### config.mk
export PLATFORM = ihp-sg13g2
export DESIGN_NAME = spi_shift_engine_flat
export DESIGN_NICKNAME = d
export VERILOG_FILES = /design/src/rtl/spi_shift_engine_if.sv /design/src/rtl/spi_shift_engine.sv /design/src/flat_wrapper.sv
export SDC_FILE = /design/constraint.sdc
export NUM_CORES = 1
export LEC_CHECK = 0
export BUFFER_PORTS_ARGS = -buffer_cell sg13g2_buf_2
export CAP_MARGIN = 15
export CORE_MARGIN = 35
export CORE_UTILIZATION = 45
export CTS_CLUSTER_DIAMETER = 60
export DETAILED_ROUTE_END_ITERATION = 8
export PLACE_DENSITY = 0.69
export SLEW_MARGIN = 20
export SYNTH_ARGS = -nofsm -noshare
export SYNTH_HDL_FRONTEND = slang
export SYNTH_SLANG_ARGS = --single-unit
### constraint.sdc
create_clock -name Clk -period 1.3 [get_ports Clk]
set_clock_uncertainty 0.05 [all_clocks]
set_input_delay 0.195 -clock Clk [delete_from_list [all_inputs] [get_ports Clk]]
set_output_delay 0.195 -clock Clk [all_outputs]
set_load 0.05 [all_outputs]
### src/rtl/spi_shift_engine_if.sv
// Control-side bundle for spi_shift_engine.
// The master modport is the SPI control FSM; the slave modport is the engine.
interface spi_shift_engine_if #(
  parameter int DATA_W = 8,
  parameter int CNT_W  = $clog2(DATA_W + 1)
);
  logic              Start;
  logic              LsbFirst;
  logic [DATA_W-1:0] TxData;
  logic              Abort;
  logic [DATA_W-1:0] RxData;
  logic              Busy;
  logic              Done;
  logic [CNT_W-1:0]  BitCnt;

  modport master (
    output Start, LsbFirst, TxData, Abort,
    input  RxData, Busy, Done, BitCnt
  );

  modport slave (
    input  Start, LsbFirst, TxData, Abort,
    output RxData, Busy, Done, BitCnt
  );
endinterface

### src/rtl/spi_shift_engine.sv
// SPI shift engine: one register serialises TxData and deserialises SerIn.
// Strobes come from the SPI clock generator; control via spi_shift_engine_if.
module spi_shift_engine #(
  parameter int   DATA_W   = 8,
  parameter int   CNT_W    = $clog2(DATA_W + 1),
  parameter logic IDLE_OUT = 1'b0
) (
  input  logic                  Clk,
  input  logic                  Rst_n,
  spi_shift_engine_if.slave     ctl,
  input  logic                  SampleStb,
  input  logic                  ShiftStb,
  input  logic                  SerIn,
  output logic                  SerOut
);

  typedef enum logic [1:0] {
    S_IDLE,
    S_ACTIVE,
    S_DONE
  } state_t;

  state_t            state, nxt;
  logic [DATA_W-1:0] shreg;
  logic [DATA_W-1:0] sh_nxt;
  logic [DATA_W-1:0] rx_q;
  logic [CNT_W-1:0]  cnt;
  logic              latch;
  logic              dir;
  logic              in_bit;
  logic              last;

  // Coincident strobes take SerIn directly instead of the stale latch
  assign in_bit = SampleStb ? SerIn : latch;
  assign last   = (cnt == CNT_W'(DATA_W - 1));
  assign sh_nxt = dir ? {in_bit, shreg[DATA_W-1:1]}
                      : {shreg[DATA_W-2:0], in_bit};

  always_comb begin
    nxt = state;
    unique case (state)
      S_IDLE:   if (ctl.Start) nxt = S_ACTIVE;
      S_ACTIVE: begin
        if (ctl.Abort)           nxt = S_IDLE;
        else if (ShiftStb && last) nxt = S_DONE;
      end
      S_DONE:   nxt = S_IDLE;
      default:  nxt = S_IDLE;
    endcase
  end

  always_ff @(posedge Clk or negedge Rst_n) begin
    if (!Rst_n) begin
      state <= S_IDLE;
      shreg <= '0;
      rx_q  <= '0;
      cnt   <= '0;
      latch <= 1'b0;
      dir   <= 1'b0;
    end else begin
      state <= nxt;
      unique case (state)
        S_IDLE: begin
          if (ctl.Start) begin
            shreg <= ctl.TxData;
            dir   <= ctl.LsbFirst;
            cnt   <= '0;
            latch <= 1'b0;
          end
        end
        S_ACTIVE: begin
          if (ctl.Abort) begin
            cnt <= '0;
          end else begin
            if (SampleStb) latch <= SerIn;
            if (ShiftStb) begin
              shreg <= sh_nxt;
              cnt   <= cnt + CNT_W'(1);
              if (last) rx_q <= sh_nxt;
            end
          end
        end
        S_DONE: begin
          if (ctl.Abort) cnt <= '0;
        end
        default: ;
      endcase
    end
  end

  always_comb begin
    SerOut = IDLE_OUT;
    if (state == S_ACTIVE)
      SerOut = dir ? shreg[0] : shreg[DATA_W-1];
  end

  assign ctl.Busy   = (state != S_IDLE);
  assign ctl.Done   = (state == S_DONE);
  assign ctl.BitCnt = cnt;
  assign ctl.RxData = rx_q;

endmodule
### src/flat_wrapper.sv
// flat-port wrapper written by rule: the top's interface ports become plain ports
module spi_shift_engine_flat 
#(
  parameter int   DATA_W   = 8,
  parameter int   CNT_W    = $clog2(DATA_W + 1),
  parameter logic IDLE_OUT = 1'b0
)
  (Clk, Rst_n, SampleStb, ShiftStb, SerIn, SerOut, ctl_Start, ctl_LsbFirst, ctl_TxData, ctl_Abort, ctl_RxData, ctl_Busy, ctl_Done, ctl_BitCnt);
  spi_shift_engine_if #(.DATA_W(DATA_W), .CNT_W(CNT_W)) ctl_i ();
  input  logic Clk;
  input  logic Rst_n;
  input  logic SampleStb;
  input  logic ShiftStb;
  input  logic SerIn;
  output logic SerOut;
  input wire logic [$bits(ctl_i.Start)-1:0] ctl_Start;
  input wire logic [$bits(ctl_i.LsbFirst)-1:0] ctl_LsbFirst;
  input wire logic [$bits(ctl_i.TxData)-1:0] ctl_TxData;
  input wire logic [$bits(ctl_i.Abort)-1:0] ctl_Abort;
  output wire logic [$bits(ctl_i.RxData)-1:0] ctl_RxData;
  output wire logic [$bits(ctl_i.Busy)-1:0] ctl_Busy;
  output wire logic [$bits(ctl_i.Done)-1:0] ctl_Done;
  output wire logic [$bits(ctl_i.BitCnt)-1:0] ctl_BitCnt;
  assign ctl_i.Start = ctl_Start;
  assign ctl_i.LsbFirst = ctl_LsbFirst;
  assign ctl_i.TxData = ctl_TxData;
  assign ctl_i.Abort = ctl_Abort;
  assign ctl_RxData = ctl_i.RxData;
  assign ctl_Busy = ctl_i.Busy;
  assign ctl_Done = ctl_i.Done;
  assign ctl_BitCnt = ctl_i.BitCnt;
  spi_shift_engine #(.DATA_W(DATA_W), .CNT_W(CNT_W), .IDLE_OUT(IDLE_OUT)) u_core (.Clk(Clk), .Rst_n(Rst_n), .ctl(ctl_i), .SampleStb(SampleStb), .ShiftStb(ShiftStb), .SerIn(SerIn), .SerOut(SerOut));
endmodule
==> results.txt, run 1 <==
Outcome: finished, final reports clean
Syn Area/Cell: 18.43 um2
Hold Fails Final Rpt: 0
Relative slew slack: 0.9003
Most used cell, CP: buf_2
Die X: 142.1 um
Initial antenna violation count: 0
CP cell instances: nand2b_2 -> buf_2 -> a21oi_1 -> buf_2
Drc violations: 0
Share of cells above drive strength 1: 0.2485
Critical Path Start: u_core.state[1]$_DFFE_PN0P_
Via count: 1039
Tapcells: 0
Grt ovf: 0
PD cells: 732.0 nW/um2
Placed cell area: 2624 um2
Syn_nets: 143
Worst reg2reg path depth: 6
CTS sink cnt: 24
Post-synthesis sequential area ratio: 0.5023
Required @ worst endpoint: 1050 ps
Top cell type's share of synthesized area: 0.5023
Worst skew pair latency: 190 ps
Tot Pwr: 1.979 mW
Iter 0 DRT Violations: 85
Port Buffers: 30
CP Max Fanout: 8
Mapped Area: 2341 um2
Htree depth: 2
Leading area contributor after synthesis: dfrbpq_1
Vias/cell: 6.148
Post-DP HPWL: 4071 um
DR pass1 iterations: 4
Highest attainable clock frequency: 829.5 MHz
Die Ht: 142.1 um
Layout area overhead: 15.50%
Startpoint types: register
Post-CTS sizing: 0
RSZ-0062 raised after global routing: false
# Post-CTS Setup Buffers: 0
Tcrit/Tclk final: 0.9274
Netlist cell types: 28
Final min period: 1206 ps
CTS max path bufs: 2
Post-CTS Hold Fix Bufs: 0
Synth top cells by count: dfrbpq_1 (24), mux2_1 (21), a21oi_1 (13), nand2_1 (9), o21ai_1 (8)
R2R setup slack: 180 ps
IO Pins: 31
Most frequent cell after synthesis: dfrbpq_1
Routed Antenna Nets: 0
Pins over their fanout limit: 0
GRT Resource Usage Total: 0.03388
Slowest CP cell: dfrbpq_1
WL per Instance: 29.46 um
Final setup violation count: 0
Worst-path clk slew: 40 ps
Slowest cell delay on critical path: 240 ps
Row count: 18
First-pass GRT wire length: 7423 um
Crit. End Element: output port
Min Hold Slack: 132.5 ps
Number of CTS-inserted buffers: 5
Max-cap violations: 0
Fin area: 2703 um2
RR Startpoint: u_core.state[0]$_DFFE_PN0P_
Worst VDD drop: 5.058 mV
CTS Root Cell: buf_4
Setup Crit Path Kind: register to output port
Ant diodes: 0
Min-delay worst type: input port to asynchronous set/reset pin
Core ar.: 4899 um2
Synth warn: 1
DIE AREA: 20200 um2
TritonCTS clock tree: built
Vias in the first global route: 1097
Routed wire length: 4978 um
Synth Flop Type: dfrbpq_1
Pin slew with the least headroom to its limit: 249.9 ps
Final slew viol count: 0
Arrival time at the worst endpoint: 960 ps
RD Place Congestion: 0.4981
Setup TNS: 0 ps
Number of synthesized register bits: 24
Initial core utilization: 0.4778
Leak pwr: 151.2 nW
Nets: 187
Largest net degree at the start of global routing: 9
Final core area utilization: 0.5519
Syn Inst Count: 127
Top post-synthesis cells by area: dfrbpq_1 (50%), mux2_1 (16%), a21oi_1 (5.0%)
[worst max-delay path: cells and delay by family, from the launching register on]
kind / cells / cell delay, ps
flip-flops: 1 / 240
AO/OA/AOI/OAI: 1 / 80
buffers and inverters: 2 / 300
AND/OR/NAND/NOR: 1 / 160
[flip-flops by register name (all words and copies together), names as in the netlist]
name and flops:
u_core.latch 1, u_core.state 2, u_core.ctl.BitCnt 4, u_core.dir 1
u_core.shreg 8, u_core.ctl.RxData 8
[report_power, final]
group	internal, mW	switching (mW)
registers	1.17	0.0843
clock network	0.142	0.158
logic	0.210	0.214
total	1.52	0.457
[cell type report]
| cell class | count | area, um2 |
|---|---|---|
| Clock buffer | 5 | 72.58 |
| Fill cell | 277 | 2195 |
| Inverter | 7 | 38.10 |
| Multi-Input combinational cell | 91 | 1054 |
| Sequential cell | 24 | 1176 |
| Timing Repair Buffer | 42 | 362.9 |
[stage by stage]
| step | cells | setup WS (ps) |
|---|---|---|
| 4_1_cts | 169 | 17.92 |
| 5_1_grt | 169 | 17.77 |
| 6_report | 169 | 94.41 |
| 2_1_floorplan | 127 | 91.25 |
| 3_3_place_gp | 164 | 164.6 |
| 3_5_place_dp | 164 | 138.3 |
[cell usage in the layout, fill, tap and decap left out]
master,instances
a21o_1,3
buf_4,5
a21oi_2,1
nand3_1,4
nand2b_1,2
nor2b_2,1
nor2b_1,2
nor3_2,1
and2_1,6
o21ai_1,8
inv_1,7
nand2b_2,1
xor2_1,1
buf_2,32
nor2_2,1
nor3_1,3
nand3b_1,1
a221oi_1,2
dfrbpq_1,24
nand4_1,1
nor2_1,6
nand2_1,9
and3_1,1
nor4_1,1
mux2_1,21
buf_1,10
a21oi_1,13
a22oi_1,2
[final timing paths]
kind,to
hold reg to reg,u_core.ctl.RxData[2]$_DFFE_PN0P_
setup / recovery,SerOut
min in group Clk,u_core.dir$_DFFE_PN0P_
max in group asynchronous,u_core.dir$_DFFE_PN0P_
hold / removal,u_core.shreg[3]$_DFFE_PN0P_
setup reg to reg,u_core.shreg[0]$_DFFE_PN0P_
[metal layers]
layer	vias to the layer above	wire length [um]	global-route usage
Metal5	-	0	0
Metal2	466	2637	0.08012
Metal1	553	-	-
Metal3	20	2275	0.05770
Metal4	0	65	0
[cells by family after synthesis]
kind of cell,Yosys count,synth area share
buffers and inverters,12,0.04961
AND/OR/NAND/NOR,40,0.1535
flip-flops,24,0.5023
multiplexers,21,0.1628
AO/OA/AOI/OAI,29,0.1256
XOR/XNOR,1,0.006202
No activity file was read; power rests on OpenSTA's default activity.
==> run 2: changes to the inputs <==
- GPL_ROUTABILITY_DRIVEN: unset -> 0
- PLACE_DENSITY: 0.69 -> 0.77
==> results.txt, run 2 (synthesized netlist as in run 1, its figures left out) <==
Outcome: finished, final reports clean
CTS max path bufs: 2 (unchanged)
Row count: 18 (unchanged)
Worst-path clk slew: 40 ps (about the same)
Setup Crit Path Kind: register to output port
Final setup violation count: 0 (unchanged)
Number of CTS-inserted buffers: 5 (unchanged)
Port Buffers: 30 (unchanged)
Final min period: 1187 ps (-19.09 ps)
Required @ worst endpoint: 1050 ps (about the same)
Post-CTS sizing: 0 (unchanged)
WL per Instance: 27.43 um (-6.9%)
Relative slew slack: 0.9084 (+0.008102)
CP cell instances: nand2b_1 -> buf_1 -> a21oi_1 -> buf_2
Worst skew pair latency: 190 ps (about the same)
Vias in the first global route: 1063 (-3.1%)
Initial antenna violation count: 0 (unchanged)
Finished Layout Cells: 168 (-0.59%)
First-pass GRT wire length: 6984 um (-5.9%)
Share of cells above drive strength 1: 0.2381 (-0.01043)
Post-DP HPWL: 3934 um (-3.4%)
Largest net degree at the start of global routing: 9 (unchanged)
CP Max Fanout: 8 (unchanged)
Drc violations: 0 (unchanged)
Worst r2r dst: u_core.ctl.RxData[2]$_DFFE_PN0P_
Min-delay worst type: input port to register
CTS Root Cell: buf_4
Via count: 996 (-4.1%)
Die X: 142.1 um (unchanged)
Routed wire length: 4608 um (-7.4%)
DP Cell Count: 163 (-0.61%)
Most frequent cells in the layout: buf_2 (31), dfrbpq_1 (24), mux2_1 (21)
Core ar.: 4899 um2 (unchanged)
R2R setup slack: 130 ps (-50 ps)
Sw Pwr: 439.9 uW (-3.6%)
IO Pins: 31 (unchanged)
Commonest non-fill, non-tap cell in the layout: buf_2
Tapcells: 0 (unchanged)
Setup TNS: 0 ps (unchanged)
Critical Path Start: u_core.state[0]$_DFFE_PN0P_
PD cells: 729.3 nW/um2 (-0.36%)
Pins over their fanout limit: 0 (unchanged)
Ant diodes: 0 (unchanged)
Slowest cell delay on critical path: 250 ps (about the same)
Worst VDD drop: 5.875 mV (+16%)
Pin slew with the least headroom to its limit: 229.6 ps (-20.32 ps)
Vias/cell: 5.929 (-3.6%)
TritonCTS clock tree: built
Initial core utilization: 0.4778 (unchanged)
RSZ-0062 raised after global routing: false
Arrival time at the worst endpoint: 940 ps (-20 ps)
Nets: 186 (-0.53%)
Post-CTS Hold Fix Bufs: 0 (unchanged)
Hold Fails Final Rpt: 0 (unchanged)
Combinational power share: 0.213 (-0.002)
Routed Antenna Nets: 0 (unchanged)
Tcrit/Tclk final: 0.9127 (-0.01468)
# Post-CTS Setup Buffers: 0 (unchanged)
Net Sw Frac: 0.2243 (-0.006411)
Portion of total power attributed to sequential cells: 0.639 (+0.005)
Worst reg2reg path depth: 5 (-1)
Max-cap violations: 0 (unchanged)
Worst Slack Setup Final: 113.5 ps (+19.09 ps)
Layout area overhead: 14.88%
RR Startpoint: u_core.ctl.BitCnt[1]$_DFFE_PN0P_
CP endpoint: SerOut
Iter 0 DRT Violations: 56 (-34%)
Crit. End Element: output port
Pre-CTS setup slack: 127.0 ps (-11.29 ps)
Clock power frac: 0.148 (-0.004)
Slowest CP cell: dfrbpq_1
DR pass1 iterations: 4 (unchanged)
Die Ht: 142.1 um (unchanged)
Leak pwr: 150.9 nW (-0.20%)
CTS sink cnt: 24 (unchanged)
GRT Resource Usage Total: 0.03171 (-0.002180)
Highest attainable clock frequency: 842.8 MHz (+1.6%)
Final slew viol count: 0 (unchanged)
Htree depth: 2 (unchanged)
Grt ovf: 0 (unchanged)
DIE AREA: 20200 um2 (unchanged)
Startpoint types: register
Pint: 1.521 mW (about the same)
-- run 2: cell count changes in the layout (fill, tap and decap cells not counted) --
cell,previous run,this run
buf_2,32,31
nand2b_1,2,3
nand2b_2,1,0
-- run 2: how the worst min path moves through the flow --
stage                                     start                                to  slack [ps]  depth (start not counted)
5_1_grt                            ctl_LsbFirst            u_core.dir$_DFFE_PN0P_         140                          2
4_1_cts                            ctl_LsbFirst            u_core.dir$_DFFE_PN0P_         150                          2
6_report                           ctl_LsbFirst            u_core.dir$_DFFE_PN0P_         150                          2
3_5_place_dp   u_core.ctl.RxData[2]$_DFFE_PN0P_  u_core.ctl.RxData[2]$_DFFE_PN0P_         220                          2
3_3_place_gp   u_core.ctl.RxData[1]$_DFFE_PN0P_  u_core.ctl.RxData[1]$_DFFE_PN0P_         240                          2
2_1_floorplan          u_core.latch$_DFFE_PN0P_          u_core.latch$_DFFE_PN0P_         230                          2
-- run 2: metal layers --
layer   part of all wire  GRT usage  wire length, um  vias up
Metal3              0.40    0.04606             1862        8
Metal1                 -          -                -      548
Metal5                 0          0                0        -
Metal2              0.59    0.08505             2716      440
Metal4            0.0061          0               28        0
-- run 2: layout make-up --
class | count | area, um2
Inverter | 7 | 38.10
Sequential cell | 24 | 1176
Fill cell | 281 | 2210
Clock buffer | 5 | 72.58
Multi-Input combinational cell | 91 | 1049
Timing Repair Buffer | 41 | 353.8
-- run 2: power by group through the flow --
stage	clock [mW]	combinational (mW)	sequential [mW]
detailed placement	0	0.421	1.27
global placement	0	0.410	1.26
CTS	0.297	0.423	1.26
floorplan	0	0.309	1.25
finish	0.290	0.418	1.25
global route	0.320	0.457	1.27
-- run 2: critical path, delay by kind of cell, from the launching register on --
family,cells,cell delay (ps)
buffers and inverters,2,300
DFF,1,250
and+or+nand+nor,1,120
AOI/OAI and AO/OA,1,80
-- run 2: stage by stage --
step	area, um2	utilization	power [mW]	hold WS [ps]
floorplan	2341	-	1.559	230.7
global placement	2616	0.5341	1.673	238.1
detailed placement	2616	0.5341	1.689	224.5
CTS	2689	0.5489	1.975	147.8
global route	2689	0.5489	2.045	139.2
finish	2689	0.5489	1.961	152.7
